$ cat src/rtl/multi_dataflow_job_sequencer.sv
// Job sequencer for a reconfigurable dataflow kernel: queues jobs, reconfigures on ID change, tracks outputs.
// Optional busy-cycle performance counter enabled by defining MDF_JOB_SEQ_PERF_EN.
module multi_dataflow_job_sequencer #(
   parameter int unsigned QUEUE_DEPTH   = 4,
   parameter int unsigned RECONF_CYCLES = 2
) (
   input  logic        clk_i,
   input  logic        rst_ni,
   input  logic        clear_i,
   input  logic        job_valid_i,
   output logic        job_ready_o,
   input  logic [31:0] job_id_i,
   input  logic [31:0] job_len_i,
   output logic        kernel_start_o,
   output logic [31:0] kernel_id_o,
   input  logic        kernel_done_i,
   output logic        job_done_o,
   output logic [31:0] job_done_id_o,
   output logic        busy_o,
   output logic [31:0] perf_busy_cycles_o
);

   localparam int unsigned AW        = (QUEUE_DEPTH > 1) ? $clog2(QUEUE_DEPTH) : 1;
   localparam logic [AW:0] FULL_CNT  = (AW+1)'(QUEUE_DEPTH);
   localparam logic [31:0] WAIT_LAST = 32'(RECONF_CYCLES - 1);

   typedef enum logic [2:0] {S_IDLE, S_RECONF, S_START, S_RUN, S_DONE} state_e;

   state_e        state_q, state_d;
   logic [31:0]   id_mem_q  [QUEUE_DEPTH];
   logic [31:0]   len_mem_q [QUEUE_DEPTH];
   logic [AW-1:0] wr_ptr_q, wr_ptr_d, rd_ptr_q, rd_ptr_d;
   logic [AW:0]   count_q, count_d;
   logic [31:0]   kernel_id_q, kernel_id_d;
   logic [31:0]   cur_id_q, cur_id_d;
   logic [31:0]   cur_len_q, cur_len_d;
   logic [31:0]   out_cnt_q, out_cnt_d;
   logic [31:0]   wait_q, wait_d;
   logic          push, pop, q_empty, q_full;
   logic [31:0]   head_id, head_len;

   assign q_empty = (count_q == '0);
   assign q_full  = (count_q == FULL_CNT);
   assign head_id  = id_mem_q[rd_ptr_q];
   assign head_len = len_mem_q[rd_ptr_q];
   assign push     = job_valid_i & ~q_full & ~clear_i;

   always_ff @(posedge clk_i) begin
      if (push) begin
         id_mem_q[wr_ptr_q]  <= job_id_i;
         len_mem_q[wr_ptr_q] <= job_len_i;
      end
   end

   always_comb begin
      wr_ptr_d = wr_ptr_q;
      rd_ptr_d = rd_ptr_q;
      count_d  = count_q;
      if (clear_i) begin
         wr_ptr_d = '0;
         rd_ptr_d = '0;
         count_d  = '0;
      end else begin
         if (push) wr_ptr_d = wr_ptr_q + AW'(1);
         if (pop)  rd_ptr_d = rd_ptr_q + AW'(1);
         unique case ({push, pop})
            2'b10:   count_d = count_q + (AW+1)'(1);
            2'b01:   count_d = count_q - (AW+1)'(1);
            default: count_d = count_q;
         endcase
      end
   end

   // kernel_id is loaded at pop time so it already shows the new ID in the first RECONF cycle.
   always_comb begin
      state_d     = state_q;
      kernel_id_d = kernel_id_q;
      cur_id_d    = cur_id_q;
      cur_len_d   = cur_len_q;
      out_cnt_d   = out_cnt_q;
      wait_d      = wait_q;
      pop         = 1'b0;
      unique case (state_q)
         S_IDLE: begin
            if (!q_empty) begin
               pop         = 1'b1;
               cur_id_d    = head_id;
               cur_len_d   = head_len;
               kernel_id_d = head_id;
               wait_d      = '0;
               if (head_id != kernel_id_q) state_d = S_RECONF;
               else if (head_len == '0)    state_d = S_DONE;
               else                        state_d = S_START;
            end
         end
         S_RECONF: begin
            if (wait_q == WAIT_LAST) state_d = (cur_len_q == '0) ? S_DONE : S_START;
            else                     wait_d  = wait_q + 32'd1;
         end
         S_START: begin
            out_cnt_d = '0;
            state_d   = S_RUN;
         end
         S_RUN: begin
            if (kernel_done_i) begin
               out_cnt_d = out_cnt_q + 32'd1;
               if (out_cnt_q + 32'd1 == cur_len_q) state_d = S_DONE;
            end
         end
         S_DONE:  state_d = S_IDLE;
         default: state_d = S_IDLE;
      endcase
      if (clear_i) begin
         state_d     = S_IDLE;
         pop         = 1'b0;
         kernel_id_d = kernel_id_q;
      end
   end

   always_ff @(posedge clk_i or negedge rst_ni) begin
      if (!rst_ni) begin
         state_q     <= S_IDLE;
         wr_ptr_q    <= '0;
         rd_ptr_q    <= '0;
         count_q     <= '0;
         kernel_id_q <= '0;
         cur_id_q    <= '0;
         cur_len_q   <= '0;
         out_cnt_q   <= '0;
         wait_q      <= '0;
      end else begin
         state_q     <= state_d;
         wr_ptr_q    <= wr_ptr_d;
         rd_ptr_q    <= rd_ptr_d;
         count_q     <= count_d;
         kernel_id_q <= kernel_id_d;
         cur_id_q    <= cur_id_d;
         cur_len_q   <= cur_len_d;
         out_cnt_q   <= out_cnt_d;
         wait_q      <= wait_d;
      end
   end

   assign job_ready_o    = ~q_full;
   assign kernel_id_o    = kernel_id_q;
   assign busy_o         = (state_q != S_IDLE) | ~q_empty;
   assign kernel_start_o = (state_q == S_START) & ~clear_i;
   assign job_done_o     = (state_q == S_DONE) & ~clear_i;
   assign job_done_id_o  = job_done_o ? cur_id_q : '0;

`ifdef MDF_JOB_SEQ_PERF_EN
   logic [31:0] perf_q, perf_d;

   always_comb begin
      perf_d = perf_q;
      if (clear_i)                      perf_d = '0;
      else if (busy_o && perf_q != '1) perf_d = perf_q + 32'd1;
   end

   always_ff @(posedge clk_i or negedge rst_ni) begin
      if (!rst_ni) perf_q <= '0;
      else         perf_q <= perf_d;
   end

   assign perf_busy_cycles_o = perf_q;
`else
   assign perf_busy_cycles_o = '0;
`endif

endmodule

$ cat config.mk
export PLATFORM = asap7
export DESIGN_NAME = multi_dataflow_job_sequencer
export DESIGN_NICKNAME = d
export VERILOG_FILES = /design/src/rtl/multi_dataflow_job_sequencer.sv
export SDC_FILE = /design/constraint.sdc
export NUM_CORES = 1
export LEC_CHECK = 0
export BUFFER_PORTS_ARGS = -buffer_cell BUFx4_ASAP7_75t_R
export CAP_MARGIN = 20
export CORE_MARGIN = 3
export CORE_UTILIZATION = 45
export CORNER = WC
export CTS_CLUSTER_DIAMETER = 30
export CTS_CLUSTER_SIZE = 28
export DETAILED_ROUTE_END_ITERATION = 6
export PLACE_DENSITY = 0.75
export SLEW_MARGIN = 25
export SYNTH_ARGS = -nofsm -noshare
export SYNTH_HDL_FRONTEND = slang
export SYNTH_SLANG_ARGS = --single-unit
$ cat constraint.sdc
# times in ps, capacitances in fF
create_clock -name clk_i -period 780 [get_ports clk_i]
set_input_delay 39 -clock clk_i [delete_from_list [all_inputs] [get_ports clk_i]]
set_output_delay 39 -clock clk_i [all_outputs]
set_load 5 [all_outputs]
==> metrics, run 1 <==
status=finished clean; largest cells by area after synthesis=DFFHQNx1, DFFASRHQNx1, NOR2x1, AO21x1, BUFx2; commonest cells after routing, fill and taps aside=NOR2x1, AO21x1, DFFHQNx1; Worst slew margin=31.4%; num ports=between 150 and 200; top cell type's share of synthesized area=a little under a quarter; Die W=32.3 um; clock latency on the worst-skew pair=135 ps; Vias/cell=7.24; Sequential cell area=139 um2; I/O Buffers=around 140; CTS H-tree depth=1; Fillers=between 3000 and 4000; clock tree root buffer cell=BUFx8; CTS buffer count=19; worst path arrival time=855 ps; final hold vios=0; CP Class=reg2reg; most common cell after layout, fill and taps aside=NOR2x1; overall routing resource usage=7.50%; DR pass1 iterations=4; Leak=3.80 uW; Placement Rows=96; # DRC=0; min Tclk post-route=around 760 ps; remaining antenna violation count=0; hold path depth=4; Max Fclk=1.32 GHz; Routed WL=around 6.8 mm; unrepaired setup endpoints after global routing=false; share of cells above drive strength 1=31.0%; Crit Path Max Fanout=84; crit share post-route=97.1%; Die Y=~32 um; P per Cell Area=~6500 nW/um2; register area share after synthesis=44.6%; vias in the first global route=19000; Slew @ Worst Pin=219 ps; Synth Register Bits=426; yosys warns=1; Post-DP HPWL=~4.9 mm; first-pass GRT wire length=10.3 mm; ant diodes=0; CTS clock-pin slew for the worst setup and hold paths=32 ps; Worst VDD drop=2.55 mV; Die ar.=~1000 um2; core area=682 um2; GRT overflow=0; slack of the critical path=between 20 and 25 ps; crit end category=register; dpl ws=67.4 ps; post-synthesis cell area=approximately 310 um2; max-slew violation count=0; post-CTS setup buffers=0; Area Overhead vs Synth=13.0%; DR vias=21400; setup tns final=0 ps; TritonCTS clock tree=built; dominant cell type by area after synthesis=DFFHQNx1; final setup vio count=0; Critical Path RT=878 ps; Avg WL per Cell=roughly 2.3 um; max-cap viol count=0; largest net degree at the start of global routing=95; starting density of the core=roughly 46%; Netlist cell types=43; Avg Inst Size Synth=0.135 um2; clock sink count=around 430; GPL Wtd Cong=0.571; Multi-input gate area=151 um2; Syn Inst Count=2317; CTS Buffer Depth=3; worst hold path type=in2reg; CP Launch Type=register; Clock Skew=16.5 ps; Final #Nets=2769; reg2reg path depth=12; 1st-iter DRT viols=446
[area by class of cell]
type / count / area share, %
clock buffers: 28 / 1.79
repair buffers: 359 / 9.24
flip-flops and latches: 426 / 39.5
tie cells: 202 / 2.51
clock inverters: 2 / 0.166
well taps: 241 / 1.99
multi-input cells: 1537 / 42.9
inverters: 155 / 1.94
[cell usage after synthesis (all sizes together)]
| cell | number |
|---|---|
| OA33 | 2 |
| TIELO | 1 |
| OR2 | 54 |
| AO221 | 1 |
| AND4 | 21 |
| AO22 | 2 |
| NAND2 | 138 |
| XOR2 | 13 |
| OAI22 | 2 |
| XNOR2 | 69 |
| AND3 | 40 |
| NOR2 | 339 |
| OR5 | 9 |
| AO32 | 16 |
| INV | 155 |
| AND2 | 124 |
| OAI21 | 34 |
| AND5 | 15 |
| AOI21 | 61 |
| NOR3 | 6 |
| OR3 | 44 |
| TIEHI | 1 |
| AO21 | 335 |
| AO31 | 1 |
| DFFHQN | 256 |
| BUF | 197 |
| OA211 | 83 |
| OA21 | 88 |
| NAND3 | 7 |
| DFFASRHQN | 170 |
| OR4 | 33 |
[per-stage QoR]
stage | instances | cell area (um2) | hold slack, ps | util (%) | total power (uW)
finish | 2950 | 352 | 5.67 | 51.7 | 2280
floorplan | 2517 | 321 | 10.8 | - | 1820
detailed placement | 2763 | 333 | 74.8 | 48.8 | 1970
global placement | 2758 | 332 | 74.8 | 48.7 | 1960
global route | 2950 | 352 | 1.33 | 51.7 | 2360
CTS | 2942 | 350 | 0.684 | 51.4 | 2270
[critical path, cell delays in order, from the launching register on]
cell and delay [ps]:
DFFASRHQNx1 100, BUFx5 78, BUFx10 72, AND2x2 61
AO21x1 24, OR2x2 27, OA21x2 39, AND4x1 47
AND5x1 67, NAND3x1 27, OA33x2 68, NOR3x1 23
BUFx2 29
[timing repair]
item	4_1_cts	5_1_grt
setup endpoints to repair	0	1
endpoints found under the hold margin	345	36
hold buffers	149	3
[metal layers]
metal | routed length, um | track usage [%] | up-vias
M3 | 3160 | 14.7 | 1198
M7 | 0 | 0 | -
M5 | 229 | 1.54 | 0
M6 | 0 | 0 | 0
M2 | 2630 | 18.1 | 11800
M4 | 738 | 2.12 | 135
M1 | - | - | 8196
[state kept, by name, indices dropped and copies added, names as in the netlist]
signal / count
id_mem_q: 128
len_mem_q: 128
cur_id_q: 32
cur_len_q: 32
kernel_id_o: 32
out_cnt_q: 32
wait_q: 32
count_q: 3
state_q: 3
rd_ptr_q: 2
wr_ptr_q: 2
[worst paths after layout]
check	from	end	slack (ps)
hold reg to reg	cur_id_q[6]	cur_id_q[6]	86
hold / removal	job_len_i[31]	len_mem_q[0][31]	6
max in group asynchronous	rst_ni	kernel_id_o[26]	624
setup reg to reg	rd_ptr_q[0]	state_q[2]	23
setup / recovery	rd_ptr_q[0]	state_q[2]	23
min in group asynchronous	rst_ni	out_cnt_q[21]	24
[kinds of logic (layout without fill, tap and decap cells)]
group	Yosys count	in the layout	synth area share [%]
XOR/XNOR	82	82	4.22
AO/OA/AOI/OAI	625	625	19.9
other	2	202	0.0280
flip-flops	426	426	44.6
buffers and inverters	352	544	6.94
AND/OR/NAND/NOR	830	830	24.3
[power by group]
part	internal [uW]	switching (uW)	total, uW	leakage (uW)
Combinational	562	501	1070	2.47
Sequential	781	137	919	1.19
Clock	133	163	296	0.140
Total	1480	801	2280	3.80
(Power assumes the default switching activity.)
==> inputs of run 2 (changes only) <==
clock period = 785 ps   (was 780 ps; I/O delays follow)
==> metrics, run 2 (synthesis results as in run 1) <==
post-CTS setup buffers=0 (unchanged); fin util=52.0% (+0.35 points); crit share post-route=95.4% (-1.7 points); Fillers=3314 (-1.7%); num ports=169 (unchanged); Die W=32.3 um (unchanged); GPL Wtd Cong=0.576 (+0.81%); Post-DP HPWL=4.94 mm (+1.1%); slack of the critical path=36.1 ps (+13.5 ps); core area=682 um2 (unchanged); Crit Path Max Fanout=65 (-23%); post-layout total power=2290 uW (+0.46%); crit end category=register; max-slew violation count=0 (unchanged); first-pass GRT wire length=10.5 mm (+1.1%); clock sink count=426 (unchanged); max-cap viol count=0 (unchanged); Multi-input gate area=151 um2 (unchanged); GRT overflow=0 (unchanged); biggest regs=id_mem_q: 128 flops, len_mem_q: 128 flops; min Tclk post-route=749 ps (-8.54 ps); Critical Path RT=880 ps (+2 ps); unrepaired setup endpoints after global routing=false; worst path arrival time=844 ps (-11 ps); Clock Skew=17.2 ps (+0.685 ps); Max Fclk=1.34 GHz (+1.1%); Slew @ Worst Pin=207 ps (-12.0 ps); setup tns final=0 ps (unchanged); DR vias=21500 (+0.44%); ant diodes=0 (unchanged); starting density of the core=45.8% (unchanged); CTS clock-pin slew for the worst setup and hold paths=34 ps (+2 ps); Vias/cell=7.24 (about the same); Area Overhead vs Synth=13.7%; share of cells above drive strength 1=31.4% (+0.33 points); Routed WL=6.77 mm (+0.19%); Sequential cell area=139 um2 (unchanged); 1st-iter DRT viols=538 (+21%); worst hold path type=in2reg; clock latency on the worst-skew pair=138 ps (+3 ps); final setup vio count=0 (unchanged); I/O Buffers=136 (unchanged); DR pass1 iterations=6 (+2); Placement Rows=96 (unchanged); vias in the first global route=19300 (+1.5%); Worst slew margin=35.2% (+3.8 points); Die Y=32.3 um (unchanged); Avg WL per Cell=2.28 um (-0.25%); final hold vios=0 (unchanged); CP Launch Type=register; CTS Buffer Depth=3 (unchanged); Worst VDD drop=3.14 mV (+23%); commonest cells after routing, fill and taps aside=NOR2x1, AO21x1, DFFHQNx1; # DRC=0 (unchanged); Post-CTS Hold Buffers=152 (+2.0%); largest net degree at the start of global routing=85 (-11%); remaining antenna violation count=0 (unchanged); CP Class=reg2reg; CTS buffer count=19 (unchanged); overall routing resource usage=7.54% (+0.035 points); Die ar.=1050 um2 (unchanged); status=finished clean; Leak=3.89 uW (+2.3%); most common cell after layout, fill and taps aside=NOR2x1; CTS H-tree depth=1 (unchanged); dpl ws=63.7 ps (-3.68 ps); clock tree root buffer cell=BUFx8; Final #Nets=2781 (+0.43%); P per Cell Area=6460 nW/um2 (-0.22%); TritonCTS clock tree=built
run 2: power breakdown:
part / internal [uW] / leakage [uW] / total, uW / switching, uW
Clock: 133 / 0.141 / 297 / 163
Sequential: 776 / 1.19 / 914 / 136
Combinational: 577 / 2.56 / 1080 / 503
Total: 1490 / 3.89 / 2290 / 802
run 2: area by class of cell:
class / count / share of cell area, %
sequential: 426 / 39.2
inverter: 155 / 1.92
multi-input combinational: 1537 / 42.6
clock inverter: 2 / 0.164
tie: 202 / 2.49
clock buffer: 29 / 1.80
timing repair buffer: 371 / 9.83
tap: 241 / 1.98
run 2: final timing paths:
| kind | from | endpoint | slack (ps) | cells past startpoint |
|---|---|---|---|---|
| max in group asynchronous | rst_ni | kernel_id_o[19] | 623 | 7 |
| max reg2reg | rd_ptr_q[1] | state_q[2] | 36 | 10 |
| max | rd_ptr_q[1] | state_q[2] | 36 | 10 |
| min | job_len_i[19] | len_mem_q[2][19] | 2 | 4 |
| min in group asynchronous | rst_ni | wait_q[5] | 3 | 5 |
| min reg2reg | cur_id_q[5] | cur_id_q[5] | 87 | 1 |
run 2: metal layers:
metal / part of all wire [%] / wire length, um / GRT usage [%]
M2: 39 / 2620 / 18.5
M5: 3.3 / 221 / 1.48
M4: 11 / 767 / 1.97
M7: 0 / 0 / 0
M6: 0.030 / 2 / 0
M3: 47 / 3160 / 14.7
run 2: critical path, stage by stage, from the launching register on:
cell and delay (ps):
DFFASRHQNx1 102, BUFx5 91, OA211x2 93, NOR2x1 35
XNOR2x2 62, OR4x1 69, OR5x1 92, OR3x1 51
OA33x2 63, NOR3x1 21, BUFx2 28
run 2: through the flow:
stage	hold WS (ps)	std cells	instance area, um2
floorplan	11.0	2517	321
global placement	72.3	2763	333
detailed placement	71.5	2772	334
CTS	0.104	2955	352
global route	0.359	2963	355
finish	1.59	2963	355
==> inputs of run 3 (changes only) <==
CORE_UTILIZATION = 55   (was 45)
PLACE_DENSITY = 0.87   (was 0.75)
==> metrics, run 3 (synthesis results as in run 1) <==
most common cell after layout, fill and taps aside=NOR2x1; CTS H-tree depth=1 (unchanged); largest net degree at the start of global routing=95 (+12%); min Tclk post-route=752 ps (+3.09 ps); vias in the first global route=19300 (-0.083%); DR pass1 iterations=4 (-2); P per Cell Area=6510 nW/um2 (+0.82%); Worst VDD drop=2.77 mV (-12%); core area=558 um2 (-18%); clock latency on the worst-skew pair=135 ps (-3 ps); max-cap viol count=0 (unchanged); Leak=3.78 uW (-2.8%); Routed WL=6.66 mm (-1.6%); share of cells above drive strength 1=30.4% (-0.97 points); CTS buffer count=19 (unchanged); Slew @ Worst Pin=234 ps (+26.3 ps); max-slew violation count=0 (unchanged); Gate power share=46.6% (-0.6 points); fin util=62.5% (+10 points); Multi-input gate area=151 um2 (unchanged); overall routing resource usage=8.66% (+1.1 points); CTS Buffer Depth=3 (unchanged); Critical Path RT=881 ps (about the same); dpl ws=58.1 ps (-5.65 ps); worst hold path type=in2reg; I/O Buffers=136 (unchanged); slack of the critical path=33.0 ps (-3.09 ps); remaining antenna violation count=0 (unchanged); Crit Path Max Fanout=39 (-40%); unrepaired setup endpoints after global routing=false; first-pass GRT wire length=10.3 mm (-1.6%); # DRC=0 (unchanged); hold path depth=4 (unchanged); status=finished clean; commonest cells after routing, fill and taps aside=NOR2x1, AO21x1, DFFHQNx1; CP Launch Type=register; Post-DP HPWL=4.79 mm (-2.9%); biggest regs=id_mem_q: 128 flops, len_mem_q: 128 flops; GRT overflow=0 (unchanged); Worst slew margin=27.0% (-8.2 points); final hold vios=0 (unchanged); setup tns final=0 ps (unchanged); Flop pwr share=40.4% (+0.5 points); Max Fclk=1.33 GHz (-0.41%); Vias/cell=7.54 (+4.2%); 1st-iter DRT viols=617 (+15%); worst path arrival time=848 ps (+4 ps); TritonCTS clock tree=built; Switch Pwr=802 uW (about the same); reg2reg path depth=12 (+2); Placement Rows=87 (-9.4%); internal power=1470 uW (-1.4%); Area Overhead vs Synth=11.8%; crit end category=register; Avg WL per Cell=2.33 um (+2.0%); DR vias=21600 (+0.48%); Die Y=29.8 um (-7.8%); num ports=169 (unchanged); clock tree root buffer cell=BUFx8; CP Class=reg2reg; Final #Nets=2744 (-1.3%); Clock Skew=14.1 ps (-3.13 ps); crit share post-route=95.8% (+0.39 points); starting density of the core=55.9% (+10 points); CTS clock-pin slew for the worst setup and hold paths=33 ps (about the same); clock share of power=12.9% (about the same); clock sink count=426 (unchanged); Die ar.=889 um2 (-15%); Sequential cell area=139 um2 (unchanged); ant diodes=0 (unchanged); Die W=29.8 um (-7.8%); GPL Wtd Cong=0.591 (+2.7%); Fillers=2561 (-23%); switch share=35.3% (+0.32 points); final setup vio count=0 (unchanged); post-layout total power=2270 uW (-0.92%)
-- run 3: cell count changes in the layout (fill, tap and decap cells not counted), moves of 3 or more --
cell	before	now
BUFx3	8	5
BUFx2	203	175
BUFx12f	3	0
BUFx16f	22	19
BUFx5	11	4
BUFx6f	9	16
-- run 3: repair_timing --
action,4_1_cts,5_1_grt
endpoints found under the hold margin,333,9
hold buffers,137,1
setup buffers,0,0
-- run 3: power by group through the flow --
stage,Combinational [uW],Clock [uW],Sequential (uW)
3_5_place_dp,1030,0,930
5_1_grt,1110,307,927
3_3_place_gp,1010,0,926
2_1_floorplan,898,0,908
4_1_cts,1050,294,917
6_report,1060,294,918
-- run 3: worst paths after layout --
path	from	endpoint	slack, ps
setup reg to reg	rd_ptr_q[0]	state_q[2]	33
hold / removal	job_len_i[20]	len_mem_q[0][20]	6
setup / recovery	rd_ptr_q[0]	state_q[2]	33
min in group asynchronous	rst_ni	cur_id_q[18]	15
hold reg to reg	cur_id_q[28]	cur_id_q[28]	86
max in group asynchronous	rst_ni	cur_len_q[12]	639
-- run 3: through the flow --
| stage | hold slack, ps | std cells | instance area [um2] |
|---|---|---|---|
| 3_5_place_dp | 70.6 | 2685 | 330 |
| 3_3_place_gp | 69.6 | 2681 | 330 |
| 4_1_cts | 2.70 | 2852 | 347 |
| 6_report | 5.68 | 2858 | 349 |
| 2_1_floorplan | 11.0 | 2517 | 321 |
| 5_1_grt | 0.862 | 2858 | 349 |
-- run 3: cell type report --
class	count	share of cell area, %
timing repair buffer	334	8.83
clock inverter	2	0.167
tap	174	1.46
tie	202	2.53
inverter	155	1.96
clock buffer	28	1.81
sequential	426	39.9
multi-input combinational	1537	43.3
-- run 3: worst max-delay path, stage by stage, from the launching register on --
cell         delay [ps]
DFFASRHQNx1          95
BUFx6f               49
BUFx6f               65
NAND2x1              20
OA211x2              57
NOR2x1               39
XNOR2x2              64
OR4x1                61
OR5x1                92
OR3x1                51
OA33x2               63
NOR3x1               23
BUFx2                28
-- run 3: routing by layer --
layer,vias to the layer above,routed length (um),global-route usage (%)
M7,-,0,0
M6,0,0,0
M5,2,197,1.79
M4,159,935,2.77
M3,1583,3130,17.1
M2,11700,2390,20.4
M1,8146,-,-
